The PDK used here is IHP SG13G2 with a modified .lib file: the timing, capacitance and power values were changed, while the .lef, .gds and wire RC files are unchanged. All results below are for the modified .lib, and differ from what the original PDK gives.

--- config.mk ---
export PLATFORM = ihp-sg13g2
export DESIGN_NAME = debug_unit_ctrl
export DESIGN_NICKNAME = d
export VERILOG_FILES = /design/src/rtl/debug_unit_ctrl.sv
export SDC_FILE = /design/constraint.sdc
export NUM_CORES = 1
export LEC_CHECK = 0
export ABC_CLOCK_PERIOD_IN_PS = 2600
export BUFFER_PORTS_ARGS = -buffer_cell sg13g2_buf_4
export CORE_ASPECT_RATIO = 1.5
export CORE_MARGIN = 25
export CORE_UTILIZATION = 50
export DETAILED_ROUTE_END_ITERATION = 10
export LIB_FILES = /design/modified/sg13g2_stdcell_typ_1p20V_25C.lib
export MAX_ROUTING_LAYER = Metal4
export PLACE_DENSITY = 0.89
export SKIP_LAST_GASP = 1
export SLEW_MARGIN = 20
export SYNTH_ARGS = -nofsm -noshare
export SYNTH_HDL_FRONTEND = slang
export SYNTH_SLANG_ARGS = --single-unit
--- constraint.sdc ---
create_clock -name CLK100MHZ -period 2.6 [get_ports CLK100MHZ]
set_input_delay 0.13 -clock CLK100MHZ [delete_from_list [all_inputs] [get_ports CLK100MHZ]]
set_output_delay 0.13 -clock CLK100MHZ [all_outputs]
set_load 0.01 [all_outputs]
--- src/rtl/debug_unit_ctrl.sv ---
// Host command sequencer: imem byte loader, pipeline run/step gating, PC dump over UART.
// Define DEBUG_CYCLE_COUNT_EN to add the enabled-cycle counter to each dump.
module debug_unit_ctrl #(
  parameter int unsigned    LEN         = 32,
  parameter int unsigned    IMEM_ADDR_W = 10,
  parameter logic [LEN-1:0] HALT_WORD   = 32'hFFFF_FFFF
) (
  input  logic                   CLK100MHZ,
  input  logic                   SWITCH_RESET,
  input  logic [7:0]             rx_data_i,
  input  logic                   rx_done_tick_i,
  input  logic                   tx_done_tick_i,
  output logic                   tx_start_o,
  output logic [7:0]             tx_data_o,
  input  logic [LEN-1:0]         pc_i,
  input  logic                   halt_i,
  output logic                   pipe_en_o,
  output logic                   pipe_rst_o,
  output logic                   imem_we_o,
  output logic [IMEM_ADDR_W-1:0] imem_addr_o,
  output logic [LEN-1:0]         imem_data_o
);

  localparam logic [7:0] CmdStart   = 8'h01;
  localparam logic [7:0] CmdCont    = 8'h02;
  localparam logic [7:0] CmdStepBy  = 8'h03;
  localparam logic [7:0] CmdReprog  = 8'h05;
  localparam logic [7:0] CmdStep    = 8'h06;

  localparam int unsigned NumBytes = LEN / 8;
  localparam int unsigned BW       = (NumBytes > 1) ? $clog2(NumBytes) : 1;
`ifdef DEBUG_CYCLE_COUNT_EN
  localparam int unsigned DumpBytes = 2 * NumBytes;
`else
  localparam int unsigned DumpBytes = NumBytes;
`endif
  localparam int unsigned DW = $clog2(DumpBytes);

  typedef enum logic [2:0] {
    StIdle, StProgram, StRun, StStepWait, StStepExec, StSend
  } state_e;

  state_e                  state_q, state_d;
  logic                    ret_step_q, ret_step_d;
  logic                    send_first_q, send_first_d;
  logic [BW-1:0]           byte_idx_q, byte_idx_d;
  logic [LEN-1:0]          word_q, word_d;
  logic [DumpBytes*8-1:0]  dump_q, dump_d;
  logic [DW-1:0]           dump_cnt_q, dump_cnt_d;
  logic                    tx_start_q, tx_start_d;
  logic [7:0]              tx_data_q, tx_data_d;
  logic                    pipe_rst_q, pipe_rst_d;
  logic                    imem_we_q, imem_we_d;
  logic [IMEM_ADDR_W-1:0]  imem_addr_q, imem_addr_d;
  logic [LEN-1:0]          imem_data_q, imem_data_d;
  logic [LEN-1:0]          word_asm;
  logic [DumpBytes*8-1:0]  dump_load;

  // Bytes arrive LSB first, so each new byte enters at the top and shifts down.
  assign word_asm = {rx_data_i, word_q[LEN-1:8]};

  // Combinational so the pipeline stops in the very cycle halt_i rises.
  assign pipe_en_o = ((state_q == StRun) && !halt_i) || (state_q == StStepExec);

`ifdef DEBUG_CYCLE_COUNT_EN
  logic [LEN-1:0] cnt_q, cnt_d;

  always_comb begin
    cnt_d = cnt_q;
    if (state_q == StIdle && rx_done_tick_i && rx_data_i == CmdStart) begin
      cnt_d = '0;
    end else if (pipe_en_o) begin
      cnt_d = cnt_q + LEN'(1);
    end
  end

  always_ff @(posedge CLK100MHZ or posedge SWITCH_RESET) begin
    if (SWITCH_RESET) cnt_q <= '0;
    else              cnt_q <= cnt_d;
  end

  assign dump_load = {cnt_q, pc_i};
`else
  assign dump_load = pc_i;
`endif

  always_comb begin
    state_d      = state_q;
    ret_step_d   = ret_step_q;
    send_first_d = send_first_q;
    byte_idx_d   = byte_idx_q;
    word_d       = word_q;
    dump_d       = dump_q;
    dump_cnt_d   = dump_cnt_q;
    tx_start_d   = 1'b0;
    tx_data_d    = tx_data_q;
    pipe_rst_d   = 1'b0;
    imem_we_d    = 1'b0;
    imem_addr_d  = imem_addr_q;
    imem_data_d  = imem_data_q;

    if (imem_we_q) imem_addr_d = imem_addr_q + IMEM_ADDR_W'(1);

    case (state_q)
      StIdle: begin
        if (rx_done_tick_i) begin
          case (rx_data_i)
            CmdStart:  pipe_rst_d = 1'b1;
            CmdReprog: begin
              state_d     = StProgram;
              imem_addr_d = '0;
              byte_idx_d  = '0;
            end
            CmdCont:   state_d = StRun;
            CmdStepBy: state_d = StStepWait;
            default:   ;
          endcase
        end
      end
      StProgram: begin
        if (rx_done_tick_i) begin
          word_d = word_asm;
          if (byte_idx_q == BW'(NumBytes - 1)) begin
            byte_idx_d  = '0;
            imem_we_d   = 1'b1;
            imem_data_d = word_asm;
            if (word_asm == HALT_WORD) state_d = StIdle;
          end else begin
            byte_idx_d = byte_idx_q + BW'(1);
          end
        end
      end
      StRun: begin
        if (halt_i) begin
          state_d      = StSend;
          send_first_d = 1'b1;
          ret_step_d   = 1'b0;
        end
      end
      StStepWait: begin
        if (rx_done_tick_i) begin
          if (rx_data_i == CmdStep && !halt_i) state_d = StStepExec;
          else if (rx_data_i == CmdCont)       state_d = StRun;
        end
      end
      StStepExec: begin
        state_d      = StSend;
        send_first_d = 1'b1;
        ret_step_d   = 1'b1;
      end
      StSend: begin
        if (send_first_q) begin
          // PC is sampled here, after the stepped pipeline has updated it.
          send_first_d = 1'b0;
          dump_d       = dump_load;
          dump_cnt_d   = '0;
          tx_start_d   = 1'b1;
          tx_data_d    = dump_load[7:0];
        end else if (tx_done_tick_i) begin
          if (dump_cnt_q == DW'(DumpBytes - 1)) begin
            state_d = (ret_step_q && !halt_i) ? StStepWait : StIdle;
          end else begin
            dump_cnt_d = dump_cnt_q + DW'(1);
            dump_d     = dump_q >> 8;
            tx_start_d = 1'b1;
            tx_data_d  = dump_q[15:8];
          end
        end
      end
      default: state_d = StIdle;
    endcase
  end

  always_ff @(posedge CLK100MHZ or posedge SWITCH_RESET) begin
    if (SWITCH_RESET) begin
      state_q      <= StIdle;
      ret_step_q   <= 1'b0;
      send_first_q <= 1'b0;
      byte_idx_q   <= '0;
      word_q       <= '0;
      dump_q       <= '0;
      dump_cnt_q   <= '0;
      tx_start_q   <= 1'b0;
      tx_data_q    <= '0;
      pipe_rst_q   <= 1'b0;
      imem_we_q    <= 1'b0;
      imem_addr_q  <= '0;
      imem_data_q  <= '0;
    end else begin
      state_q      <= state_d;
      ret_step_q   <= ret_step_d;
      send_first_q <= send_first_d;
      byte_idx_q   <= byte_idx_d;
      word_q       <= word_d;
      dump_q       <= dump_d;
      dump_cnt_q   <= dump_cnt_d;
      tx_start_q   <= tx_start_d;
      tx_data_q    <= tx_data_d;
      pipe_rst_q   <= pipe_rst_d;
      imem_we_q    <= imem_we_d;
      imem_addr_q  <= imem_addr_d;
      imem_data_q  <= imem_data_d;
    end
  end

  assign tx_start_o  = tx_start_q;
  assign tx_data_o   = tx_data_q;
  assign pipe_rst_o  = pipe_rst_q;
  assign imem_we_o   = imem_we_q;
  assign imem_addr_o = imem_addr_q;
  assign imem_data_o = imem_data_q;

endmodule

--- ihp-sg13g2_excerpts/config.mk ---
# From ihp-sg13g2/config.mk (excerpt)
# A value set with ?= is a default, which the design's own settings replace.
export DONT_USE_CELLS += \
sg13g2_lgcp_1 \
sg13g2_sighold \
sg13g2_slgcp_1 \
sg13g2_dfrbp_2
export CORE_MARGIN ?= 17.5
export PLACE_DENSITY ?= 0.65
export MIN_ROUTING_LAYER    ?= Metal2
export MAX_ROUTING_LAYER    ?= Metal5
--- ihp-sg13g2_excerpts/tech.lef ---
# From ihp-sg13g2/lef/sg13g2_tech.lef (excerpt)
LAYER Metal1
  TYPE ROUTING ;
  DIRECTION HORIZONTAL ;
  PITCH 0.42 ;
  WIDTH 0.16 ;
END Metal1
LAYER Metal2
  TYPE ROUTING ;
  DIRECTION VERTICAL ;
  PITCH 0.48 ;
  WIDTH 0.20 ;
END Metal2
LAYER Metal3
  TYPE ROUTING ;
  DIRECTION HORIZONTAL ;
  PITCH 0.42 ;
  WIDTH 0.20 ;
END Metal3
LAYER Metal4
  TYPE ROUTING ;
  DIRECTION VERTICAL ;
  PITCH 0.48 ;
  WIDTH 0.20 ;
END Metal4
LAYER Metal5
  TYPE ROUTING ;
  DIRECTION HORIZONTAL ;
  PITCH 0.42 ;
  WIDTH 0.20 ;
END Metal5
# From ihp-sg13g2/lef/sg13g2_stdcell.lef (excerpt)
SITE CoreSite
  CLASS CORE ;
  SIZE 0.48 BY 3.78 ;
END CoreSite
--- ihp-sg13g2_excerpts/setRC.tcl ---
# From ihp-sg13g2/setRC.tcl (excerpt)
# Resistance in kohm and capacitance in pF, per um of wire. Final timing uses extracted values instead.
set_layer_rc -layer Metal2 -resistance 2.53519E-03 -capacitance 1.69121E-04
set_layer_rc -layer Metal3 -resistance 1.54329E-03 -capacitance 1.82832E-04
set_layer_rc -layer Metal4 -resistance 6.31424E-04 -capacitance 1.66454E-04
set_layer_rc -layer Metal5 -resistance 6.84051E-04 -capacitance 8.57431E-05
set_wire_rc -signal -resistance 2.07259E-03 -capacitance 1.73072E-04
set_wire_rc -clock -resistance 2.48603E-03 -capacitance 1.44812E-04
--- ihp-sg13g2_excerpts/modified/cells.lib ---
/* modified .lib: these are not the original PDK's values */
/* An excerpt, not the whole library; the values are the modified ones that the flow read. It holds,
   for a selection of cell families, the type with the most instances after synthesis of run 1. It
   also covers part of the worst setup path after layout of run 1. Some of that path's arcs have
   their delay table, with only the index points near the path's slews and loads. Further tables are
   examples, with their first few index points only. Everything else is left out. */
/* /design/modified/sg13g2_stdcell_typ_1p20V_25C.lib (modified) */
library (sg13g2_stdcell_typ_1p20V_25C) {
  delay_model : table_lookup;
  capacitive_load_unit (1,pf);
  leakage_power_unit : "1pW";
  time_unit : "1ns";
  voltage_unit : "1V";
  input_threshold_pct_fall : 50;
  input_threshold_pct_rise : 50;
  nom_voltage : 1.2;
  output_threshold_pct_fall : 50;
  output_threshold_pct_rise : 50;
  slew_lower_threshold_pct_fall : 20;
  slew_lower_threshold_pct_rise : 20;
  slew_upper_threshold_pct_fall : 80;
  slew_upper_threshold_pct_rise : 80;
  power_lut_template (POWER_7x7ds1) {
    variable_1 : input_transition_time;
    variable_2 : total_output_net_capacitance;
  }
  lu_table_template (TIMING_DELAY_7x7ds1) {
    variable_1 : input_net_transition;
    variable_2 : total_output_net_capacitance;
  }
  power_lut_template (passive_POWER_7x1ds1) {
    variable_1 : input_transition_time;
  }
  cell (sg13g2_a21oi_1) {
    area : 9.072;
    cell_leakage_power : 66.3967;
    pin (Y) {
      direction : "output";
      function : "!((A1*A2)+B1)";
      timing () {
        related_pin : "A1";
        timing_sense : negative_unate;
        timing_type : combinational;
        cell_rise (TIMING_DELAY_7x7ds1) {
          index_1 ("0.0186, 0.0966");
          index_2 ("0.001, 0.0234, 0.039");
          values ( \
            "0.0567613, 0.216231, 0.325171", \
            "0.0879038, 0.255506, 0.364959" \
          );
        }
      }
      internal_power () {
        related_pin : "B1";
        rise_power (POWER_7x7ds1) {
          index_1 ("0.0186, 0.0966, 0.174");
          index_2 ("0.001, 0.0234, 0.039");
          values ( \
            "0.0020284, 0.00243311, 0.00239577", \
            "0.00197463, 0.00220801, 0.00225145", \
            "0.00211392, 0.00213877, 0.00219259" \
          );
        }
      }
    }
    pin (A1) {
      direction : "input";
      capacitance : 0.00364684;
    }
    pin (A2) {
      direction : "input";
      capacitance : 0.00368988;
    }
    pin (B1) {
      direction : "input";
      capacitance : 0.00348273;
    }
  }
  cell (sg13g2_and2_1) {
    area : 9.072;
    cell_leakage_power : 89.4465;
    pin (X) {
      direction : "output";
      function : "(A*B)";
      timing () {
        related_pin : "A";
        timing_sense : positive_unate;
        timing_type : combinational;
        cell_rise (TIMING_DELAY_7x7ds1) {
          index_1 ("0.0186, 0.0966");
          index_2 ("0.001, 0.0234");
          values ( \
            "0.0828719, 0.168853", \
            "0.123109, 0.210306" \
          );
        }
      }
    }
    pin (A) {
      direction : "input";
      capacitance : 0.00330533;
    }
    pin (B) {
      direction : "input";
      capacitance : 0.00329696;
    }
  }
  cell (sg13g2_buf_1) {
    area : 7.2576;
    cell_leakage_power : 57.3648;
    pin (X) {
      direction : "output";
      function : "A";
      timing () {
        related_pin : "A";
        timing_sense : positive_unate;
        timing_type : combinational;
        cell_rise (TIMING_DELAY_7x7ds1) {
          index_1 ("0.0186, 0.0966");
          index_2 ("0.0234, 0.039, 0.0648");
          values ( \
            "0.121081, 0.166836, 0.24236", \
            "0.156689, 0.202519, 0.277925" \
          );
        }
      }
    }
    pin (A) {
      direction : "input";
      capacitance : 0.00230866;
    }
  }
  cell (sg13g2_dfrbpq_1) {
    area : 48.9888;
    cell_leakage_power : 296.099;
    pin (Q) {
      direction : "output";
      function : "IQ";
      timing () {
        related_pin : "CLK";
        timing_sense : non_unate;
        timing_type : rising_edge;
        cell_rise (TIMING_DELAY_7x7ds1) {
          index_1 ("0.0186, 0.0966, 0.174");
          index_2 ("0.001, 0.0234");
          values ( \
            "0.151623, 0.214909", \
            "0.188067, 0.251911", \
            "0.212965, 0.276693" \
          );
        }
      }
    }
    pin (CLK) {
      direction : "input";
      capacitance : 0.0025758;
      internal_power () {
        rise_power (passive_POWER_7x1ds1) {
          index_1 ("0.0186, 0.0966");
          values ( \
            "0.00729089, 0.00703593" \
          );
        }
      }
    }
    pin (D) {
      direction : "input";
      capacitance : 0.00132025;
    }
    pin (RESET_B) {
      direction : "input";
      capacitance : 0.00473059;
    }
    ff (IQ,IQN) {
      clear : "RESET_B'";
      clocked_on : "CLK";
      next_state : "D";
    }
  }
  cell (sg13g2_inv_1) {
    area : 5.4432;
    cell_leakage_power : 51.6626;
    pin (Y) {
      direction : "output";
      function : "!(A)";
      timing () {
        related_pin : "A";
        timing_sense : negative_unate;
        timing_type : combinational;
        cell_rise (TIMING_DELAY_7x7ds1) {
          index_1 ("0.0186, 0.0966, 0.174");
          index_2 ("0.001, 0.0234");
          values ( \
            "0.0252946, 0.104423", \
            "0.0489951, 0.156676", \
            "0.0608349, 0.198067" \
          );
        }
      }
    }
    pin (A) {
      direction : "input";
      capacitance : 0.00246601;
    }
  }
  cell (sg13g2_mux2_1) {
    area : 18.144;
    cell_leakage_power : 172.437;
    pin (X) {
      direction : "output";
      function : "(!S*A0)+(S*A1)";
      timing () {
        related_pin : "A0";
        timing_sense : positive_unate;
        timing_type : combinational;
        cell_rise (TIMING_DELAY_7x7ds1) {
          index_1 ("0.0186, 0.0966, 0.174");
          index_2 ("0.001, 0.0234");
          values ( \
            "0.0964255, 0.182619", \
            "0.13977, 0.226369", \
            "0.169266, 0.256955" \
          );
        }
      }
      internal_power () {
        related_pin : "S";
        rise_power (POWER_7x7ds1) {
          index_1 ("0.0186, 0.0966, 0.174");
          index_2 ("0.001, 0.0234, 0.039");
          values ( \
            "0.00762449, 0.00794419, 0.00796729", \
            "0.00754776, 0.00785125, 0.00790031", \
            "0.00752155, 0.00776557, 0.00781732" \
          );
        }
      }
    }
    pin (A0) {
      direction : "input";
      capacitance : 0.00244688;
    }
    pin (A1) {
      direction : "input";
      capacitance : 0.00253846;
    }
    pin (S) {
      direction : "input";
      capacitance : 0.00444427;
    }
  }
  cell (sg13g2_nand2_1) {
    area : 7.2576;
    cell_leakage_power : 54.4346;
    pin (Y) {
      direction : "output";
      function : "!(A*B)";
    }
    pin (A) {
      direction : "input";
      capacitance : 0.00352083;
    }
    pin (B) {
      direction : "input";
      capacitance : 0.00363331;
    }
  }
  cell (sg13g2_nand2b_1) {
    area : 9.072;
    pin (Y) {
      direction : "output";
      function : "!(!A_N*B)";
      timing () {
        related_pin : "B";
        timing_sense : negative_unate;
        timing_type : combinational;
        cell_fall (TIMING_DELAY_7x7ds1) {
          index_1 ("0.0186, 0.0966, 0.174, 0.3294, 0.6408");
          index_2 ("0.001, 0.0234, 0.039, 0.0648");
          values ( \
            "0.0363412, 0.127206, 0.188604, 0.289971", \
            "0.0587223, 0.161247, 0.223533, 0.32532", \
            "0.0724089, 0.190878, 0.256267, 0.359482", \
            "0.0902472, 0.239779, 0.313182, 0.423625", \
            "0.11412, 0.316088, 0.406447, 0.533791" \
          );
        }
      }
    }
    pin (A_N) {
      direction : "input";
      capacitance : 0.00273546;
    }
    pin (B) {
      direction : "input";
      capacitance : 0.00369095;
    }
  }
  cell (sg13g2_nor2_1) {
    area : 7.2576;
    cell_leakage_power : 66.3388;
    pin (Y) {
      direction : "output";
      function : "!(A+B)";
      timing () {
        related_pin : "B";
        timing_sense : negative_unate;
        timing_type : combinational;
        cell_rise (TIMING_DELAY_7x7ds1) {
          index_1 ("0.0966, 0.174");
          index_2 ("0.001, 0.0234");
          values ( \
            "0.0938925, 0.327133", \
            "0.113785, 0.380683" \
          );
        }
      }
    }
    pin (A) {
      direction : "input";
      capacitance : 0.00352719;
    }
    pin (B) {
      direction : "input";
      capacitance : 0.00338611;
    }
  }
  cell (sg13g2_o21ai_1) {
    area : 9.072;
    cell_leakage_power : 62.0536;
    pin (Y) {
      direction : "output";
      function : "!((A1+A2)*B1)";
      timing () {
        related_pin : "A1";
        timing_sense : negative_unate;
        timing_type : combinational;
        cell_rise (TIMING_DELAY_7x7ds1) {
          index_1 ("0.0186, 0.0966, 0.174");
          index_2 ("0.001, 0.0234");
          values ( \
            "0.116304, 0.389111", \
            "0.165906, 0.445496", \
            "0.198158, 0.493751" \
          );
        }
      }
    }
    pin (A1) {
      direction : "input";
      capacitance : 0.00384357;
    }
    pin (A2) {
      direction : "input";
      capacitance : 0.00380828;
    }
    pin (B1) {
      direction : "input";
      capacitance : 0.00365898;
    }
  }
  cell (sg13g2_or2_2) {
    area : 10.8864;
    cell_leakage_power : 126.089;
    pin (X) {
      direction : "output";
      function : "(A+B)";
      timing () {
        related_pin : "A";
        timing_sense : positive_unate;
        timing_type : combinational;
        cell_rise (TIMING_DELAY_7x7ds1) {
          index_1 ("0.0186, 0.0966");
          index_2 ("0.001, 0.0468, 0.078");
          values ( \
            "0.091211, 0.189316, 0.249122", \
            "0.148127, 0.247285, 0.307068" \
          );
        }
      }
    }
    pin (A) {
      direction : "input";
      capacitance : 0.00321748;
    }
    pin (B) {
      direction : "input";
      capacitance : 0.00299156;
    }
  }
  cell (sg13g2_xor2_1) {
    area : 14.5152;
    cell_leakage_power : 140.461;
    pin (X) {
      direction : "output";
      function : "(A^B)";
      timing () {
        related_pin : "A";
        timing_sense : non_unate;
        timing_type : combinational;
        cell_rise (TIMING_DELAY_7x7ds1) {
          index_1 ("0.0186, 0.0966, 0.174");
          index_2 ("0.001, 0.0234");
          values ( \
            "0.0992473, 0.322227", \
            "0.147604, 0.378166", \
            "0.177196, 0.425255" \
          );
        }
      }
    }
    pin (A) {
      direction : "input";
      capacitance : 0.00758376;
    }
    pin (B) {
      direction : "input";
      capacitance : 0.00677901;
    }
  }
}
Results with the modified .lib:
Use of the excerpt's cells after synthesis of run 1
Instances and area
  dfrbpq_1: number 110, area of all instances 5388.8 um^2
  mux2_1: number 50, area of all instances 907.2 um^2
  a21oi_1: number 44, area of all instances 399.2 um^2
  nand2_1: number 35, area of all instances 254.0 um^2
  o21ai_1: number 31, area of all instances 281.2 um^2
  nor2_1: number 29, area of all instances 210.5 um^2
  and2_1: number 28, area of all instances 254.0 um^2
  buf_1: number 25, area of all instances 181.4 um^2
  inv_1: number 17, area of all instances 92.5 um^2
  xor2_1: number 7, area of all instances 101.6 um^2
  nand2b_1: number 3, area of all instances 27.2 um^2
  or2_2: number 2, area of all instances 21.8 um^2
  other types (19): number 67, area of all instances 774.4 um^2
  total: number 448, area of all instances 8893.8 um^2

Cell delays on the worst setup path of the routed design of run 1
Loads are pin plus wire capacitance. Wire resistance can move a delay away from a plain table lookup.
Launch
  kind: reg-to-reg
  launch clock arrival: 0.3095 ns
Arcs
  dfrbpq_1: arc CLK->Q, edges rise->rise, wire delay to the input 0.0000 ns, slew at the input 0.0313 ns, fanout 4, load capacitance 0.0200 pF, cell delay 0.2110 ns, output arrival 0.5204 ns
  buf_1: arc A->X, edges rise->rise, wire delay to the input 0.0003 ns, slew at the input 0.0857 ns, fanout 8, load capacitance 0.0348 pF, cell delay 0.1849 ns, output arrival 0.7057 ns
  nand2b_1: arc B->Y, edges rise->fall, wire delay to the input 0.0001 ns, slew at the input 0.1546 ns, fanout 3, load capacitance 0.0176 pF, cell delay 0.1538 ns, output arrival 0.8596 ns
  nor2_1: arc B->Y, edges fall->rise, wire delay to the input 0.0001 ns, slew at the input 0.1216 ns, fanout 3, load capacitance 0.0133 pF, cell delay 0.2342 ns, output arrival 1.0940 ns
  nand2b_1: arc B->Y, edges rise->fall, wire delay to the input 0.0001 ns, slew at the input 0.2232 ns, fanout 5, load capacitance 0.0240 pF, cell delay 0.2087 ns, output arrival 1.3028 ns
  buf_1: arc A->X, edges fall->fall, wire delay to the input 0.0003 ns, slew at the input 0.1592 ns, fanout 6, load capacitance 0.0294 pF, cell delay 0.1813 ns, output arrival 1.4844 ns
  buf_1: arc A->X, edges fall->fall, wire delay to the input 0.0005 ns, slew at the input 0.1030 ns, fanout 8, load capacitance 0.0354 pF, cell delay 0.1792 ns, output arrival 1.6641 ns
  buf_1: arc A->X, edges fall->fall, wire delay to the input 0.0001 ns, slew at the input 0.1212 ns, fanout 8, load capacitance 0.0360 pF, cell delay 0.1857 ns, output arrival 1.8499 ns
  o21ai_1: arc A1->Y, edges fall->rise, wire delay to the input 0.0004 ns, slew at the input 0.1230 ns, fanout 1, load capacitance 0.0045 pF, cell delay 0.2213 ns, output arrival 2.0715 ns
At the end point
  arrival: 2.0715 ns
  data required time: 2.7602 ns
  slack: 0.6887 ns

Results with the modified .lib:
==> results.json, run 1 <==
{
  "n_antenna_cell": 0,
  "final_common_cell": "dfrbpq_1",
  "holdWs_ns": 0.0237,
  "slew_headroom_pct": 77.7,
  "drt_wl_total_microns": 17100,
  "final_cell_mix": "110 x dfrbpq_1, 98 x buf_4, 50 x mux2_1, 46 x buf_1, 44 x a21oi_1",
  "fin_nets": 622,
  "coreArea_sq_mm": 0.0171,
  "port_buffers": 98,
  "post-route-drc-count": 0,
  "syn-num-nets": 493,
  "drtIter0Drc": 239,
  "post_drt_wl_per_cell_microns": 29.7,
  "grt_pass1_wl_microns": 26600,
  "ys_seq_area_share_pct": 60.6,
  "drtPass1Iterations": 4,
  "hold_violations": 0,
  "cts_setup_buffers": 0,
  "rows": 42,
  "antenna_found_initial": 0,
  "min-delay-start": "pc_i[27]",
  "dpl.hpwl_microns": 13800,
  "io-pin-count": 99,
  "synthCells": 448,
  "cts_hold_buffers": 0,
  "fin_setup_tns_ns": 0,
  "fin_worst_skew_ns": 0.0101,
  "drv_fanout": 1,
  "fmax_ghz": 0.523,
  "fin_crit_sh_pct": 73.5,
  "n_fill_cell": 771,
  "cts.sinks": 110,
  "detail-route-antenna-nets": 0,
  "synth_area_sq_mm": 0.00889,
  "setup_viol": 0,
  "grt_max_degree": 17,
  "ff2ff_path_depth": 8,
  "cp_max_fo": 8,
  "num_vias": 3615,
  "clockRootBuffer": "buf_8",
  "p_per_area_mw_per_mm2": 499,
  "htreeDepth": 4,
  "maxCapViolCount": 0,
  "rsz0062_at_grt": "false",
  "arrival_ns": 2.07,
  "start_util_pct": 51.9,
  "ir_worst_vdd_mv": 5.58,
  "status": "finished with violations",
  "tightest_slew_ns": 0.558,
  "cts_tree": "done",
  "ys_ff_latch": 110,
  "cts_buffer_depth": 2,
  "endpoint": "dump_q[9]",
  "ys_warn_count": 1,
  "crit_type": "flop to flop",
  "end_kind": "flop",
  "r2r_slack_ns": 0.69,
  "slew_violations": 0,
  "cts_made_buffers": 17,
  "gp_congestion": 0.678,
  "required_ns": 2.76,
  "clkLatencyLatePin_ns": 0.32,
  "syn_avg_cell_area_sq_um": 19.9,
  "hold_class": "input pin to flop",
  "crit_path_start_kind": "flop",
  "die_area_sq_mm": 0.0339,
  "clk_pin_slew_ns": 0.03,
  "die_height_microns": 213,
  "r2r-end": "dump_q[9]",
  "startpoint": "state_q[2]",
  "violations": "max-fanout violations",
  "layout-drive-gt1-share_pct": 21.8,
  "timing.rr.start": "state_q[2]",
  "leakagePower_nw": 265,
  "area_growth_pct": 25.1,
  "grt_remaining_overflow": 0,
  "grt_pass1_vias": 3690,
  "tapCellCount": 0,
  "cts_resized": 0,
  "grt.total_usage_pct": 9.68,
  "finalCriticalPeriod_ns": 1.91,
  "avgViaCountPerCell": 6.27,
  "ys_types": 31,
  "die_w_microns": 159
}
-- synthesized netlist by cell type, drive strengths merged --
| cell | number | area (sq um) |
|---|---|---|
| dfrbpq | 110 | 5390 |
| or2 | 2 | 21.8 |
| and2 | 28 | 254 |
| o21ai | 31 | 281 |
| nor4 | 5 | 65.3 |
| xnor2 | 3 | 43.5 |
| nand4 | 11 | 120 |
| nand3b | 2 | 25.4 |
| or3 | 1 | 14.5 |
| and4 | 2 | 29.0 |
| a21o | 2 | 25.4 |
| nand2b | 3 | 27.2 |
| nor3 | 5 | 52.6 |
| buf | 34 | 294 |
| mux2 | 52 | 947 |
| nand3 | 8 | 72.6 |
| nand2 | 35 | 254 |
| nor2b | 4 | 36.3 |
| xor2 | 7 | 102 |
| inv | 19 | 107 |
| a22oi | 10 | 108 |
| a21oi | 44 | 399 |
| nor2 | 29 | 210 |
| a221oi | 1 | 14.5 |
-- per-stage QoR --
stage / utilization [%] / power [mW] / worst slack (ns) / area [sq um] / std cells
CTS: 64.9 / 5.61 / 0.700 / 11100 / 577
global placement: 60.4 / 4.15 / 0.878 / 10400 / 558
detailed placement: 60.4 / 4.25 / 0.747 / 10400 / 558
global route: 64.9 / 5.88 / 0.568 / 11100 / 577
finish: 64.9 / 5.56 / 0.689 / 11100 / 577
floorplan: - / 3.46 / 0.124 / 8890 / 448
-- worst min path at each step --
stage,cells after the start,slack [ns],to
2_1_floorplan,2,0.26,dump_q[24]
3_3_place_gp,2,0.30,dump_q[21]
3_5_place_dp,2,0.31,imem_data_o[24]
4_1_cts,3,0.005,dump_q[25]
5_1_grt,2,0.01,pipe_rst_o
6_report,3,0.02,dump_q[27]
-- cell families (layout without fill, tap and decap cells) --
group                  count (synthesis)  in the layout  synth area share (%)
flip-flops                           110            110                  60.6
AND/OR/NAND/NOR                      135            135                  13.3
buffers and inverters                 53            182                  4.51
multiplexers                          52             52                  10.6
AO/OA/AOI/OAI                         88             88                  9.32
XOR/XNOR                              10             10                  1.63
-- per-layer routing --
| metal | global-route usage [%] | routed length (microns) | up-vias |
|---|---|---|---|
| Metal1 | - | - | 1889 |
| Metal2 | 19.3 | 10200 | 1646 |
| Metal3 | 9.41 | 6560 | 80 |
| Metal4 | 0.401 | 406 | 0 |
| Metal5 | - | 0 | - |
-- where the power goes --
part	switching (mW)	internal, mW
clock	0.440	0.890
combinational	0.739	0.839
sequential	0.423	2.22
-- area by class of cell --
class	count	area (sq um)	share of cell area (%)
flip-flops and latches	110	5390	48.4
multi-input cells	285	3100	27.9
repair buffers	144	1760	15.8
clock buffers	19	767	6.90
inverters	19	107	0.962
-- worst max-delay path: stages (launching register included) --
cell and delay (ns):
dfrbpq_1 0.21, buf_1 0.18, nand2b_1 0.15, nor2_1 0.23
nand2b_1 0.21, buf_1 0.18, buf_1 0.18, buf_1 0.19
o21ai_1 0.22
-- state kept, by name (all words and copies together), names as in the netlist, 2 cells and up --
| register | count |
|---|---|
| dump_q | 32 |
| imem_data_o | 32 |
| word_q | 24 |
| imem_addr_o | 10 |
| state_q | 3 |
| byte_idx_q | 2 |
| dump_cnt_q | 2 |
Note: power is estimated with default switching activity, not from simulation.
==> run 2: changes to the inputs <==
Settings changed: ABC_CLOCK_PERIOD_IN_PS 2600 to 2000, PLACE_DENSITY 0.89 to 0.86.
Clock period 2.6 ns to 2 ns, I/O delays scaled along.
Results with the modified .lib:
==> results.json, run 2 (synthesized netlist as in run 1, its figures left out) <==
{
  "cts_buffer_depth": 2,
  "drt_wl_total_microns": 17700,
  "violations": "max-fanout violations",
  "n_antenna_cell": 0,
  "ff2ff_path_depth": 5,
  "end_kind": "primary output",
  "r2r_slack_ns": 0.22,
  "antenna_found_initial": 0,
  "start_util_pct": 51.9,
  "hold_class": "input pin to flop",
  "crit_path_start_kind": "flop",
  "slew_headroom_pct": 79.5,
  "crit_type": "flop to primary output",
  "layout-drive-gt1-share_pct": 22.3,
  "post-route-drc-count": 0,
  "required_ns": 1.90,
  "grt_remaining_overflow": 0,
  "area_growth_pct": 26.9,
  "grt.total_usage_pct": 9.91,
  "r2r-end": "imem_data_o[15]",
  "arrival_ns": 1.69,
  "die_height_microns": 213,
  "setup_viol": 0,
  "cp_max_fo": 7,
  "final_cell_mix": "110 x dfrbpq_1, 98 x buf_4, 50 x mux2_1, 44 x a21oi_1, 43 x buf_1",
  "tightest_slew_ns": 0.515,
  "min-delay-start": "rx_data_i[6]",
  "die_w_microns": 159,
  "hold_violations": 0,
  "seq_area_sq_mm": 0.00539,
  "power_mw": 7.25,
  "fmax_ghz": 0.560,
  "grt_max_degree": 17,
  "fin_nets": 632,
  "drv_fanout": 1,
  "htreeDepth": 4,
  "final_common_cell": "dfrbpq_1",
  "endpoint": "pipe_en_o",
  "startpoint": "state_q[1]",
  "clkLatencyLatePin_ns": 0.31,
  "die_area_sq_mm": 0.0339,
  "io-pin-count": 99,
  "rsz0062_at_grt": "false",
  "detail-route-antenna-nets": 0,
  "num_vias": 3705,
  "cts.sinks": 110,
  "drtPass1Iterations": 4,
  "multi_input_area_sq_mm": 0.00310,
  "cts_tree": "done",
  "tapCellCount": 0,
  "grt_pass1_wl_microns": 27400,
  "fin_worst_skew_ns": 0.00564,
  "dpl.hpwl_microns": 14000,
  "clk_pin_slew_ns": 0.03,
  "fin_setup_tns_ns": 0,
  "post_drt_wl_per_cell_microns": 30.1,
  "drtIter0Drc": 199,
  "ir_worst_vdd_mv": 7.01,
  "p_per_area_mw_per_mm2": 642,
  "cts_made_buffers": 17,
  "port_buffers": 98,
  "fin_crit_sh_pct": 89.3,
  "n_fill_cell": 778,
  "timing.rr.start": "state_q[1]",
  "grt_pass1_vias": 3808,
  "finalCriticalPeriod_ns": 1.79,
  "gp_congestion": 0.657,
  "avgViaCountPerCell": 6.31,
  "rows": 42,
  "clockRootBuffer": "buf_8",
  "leakagePower_nw": 259,
  "coreArea_sq_mm": 0.0171,
  "slew_violations": 0,
  "status": "finished with violations",
  "maxCapViolCount": 0,
  "cts_setup_buffers": 0
}
-- run 2: cell count changes in the layout (fill, tap and decap cells not counted) --
cell	change
buf_1	-3
inv_2	+1
buf_2	+4
dlygate4sd3_1	+9
inv_1	-1
-- run 2: per-stage QoR --
step	cells	cell area, sq um	hold WS, ns	setup slack [ns]	utilization, %
6_report	587	11300	0.0212	0.214	65.8
3_5_place_dp	559	10400	0.301	0.222	60.5
4_1_cts	587	11300	0.00474	0.178	65.8
2_1_floorplan	448	8900	0.226	0.600	-
3_3_place_gp	559	10400	0.298	0.378	60.5
5_1_grt	587	11300	0.00551	0.0668	65.8
-- run 2: worst min-delay path by stage --
stage,end,cells after the start
3_5_place_dp,dump_q[30],3
6_report,word_q[30],2
4_1_cts,word_q[30],2
5_1_grt,word_q[30],2
3_3_place_gp,dump_q[29],3
2_1_floorplan,dump_q[24],2
-- run 2: repair_timing --
action,CTS,global route
setup endpoints to repair,0,0
hold buffers,9,0
hold endpoints to repair,9,0
gates resized for setup,0,0
-- run 2: report_power, final --
group	internal, mW	switching (mW)	total, mW
clock	1.16	0.589	1.75
sequential	2.89	0.532	3.42
combinational	1.10	0.974	2.08
total	5.15	2.10	7.25
-- run 2: per-layer routing --
layer,track usage (%),routed length [microns],up-vias
Metal5,-,0,-
Metal3,9.54,6730,102
Metal4,0.227,658,0
Metal1,-,-,1898
Metal2,20.1,10300,1705
-- run 2: final cells by class --
| type | instances | share of cell area, % |
|---|---|---|
| multi-input combinational | 285 | 27.5 |
| timing repair buffer | 154 | 17.0 |
| clock buffer | 19 | 6.80 |
| inverter | 19 | 0.964 |
| sequential | 110 | 47.7 |
-- run 2: worst max-delay path, cell delays in order, from the launching register on --
cell,delay (ns)
dfrbpq_1,0.22
buf_1,0.19
nor2b_1,0.47
a21oi_1,0.21
nor2_1,0.14
buf_4,0.14
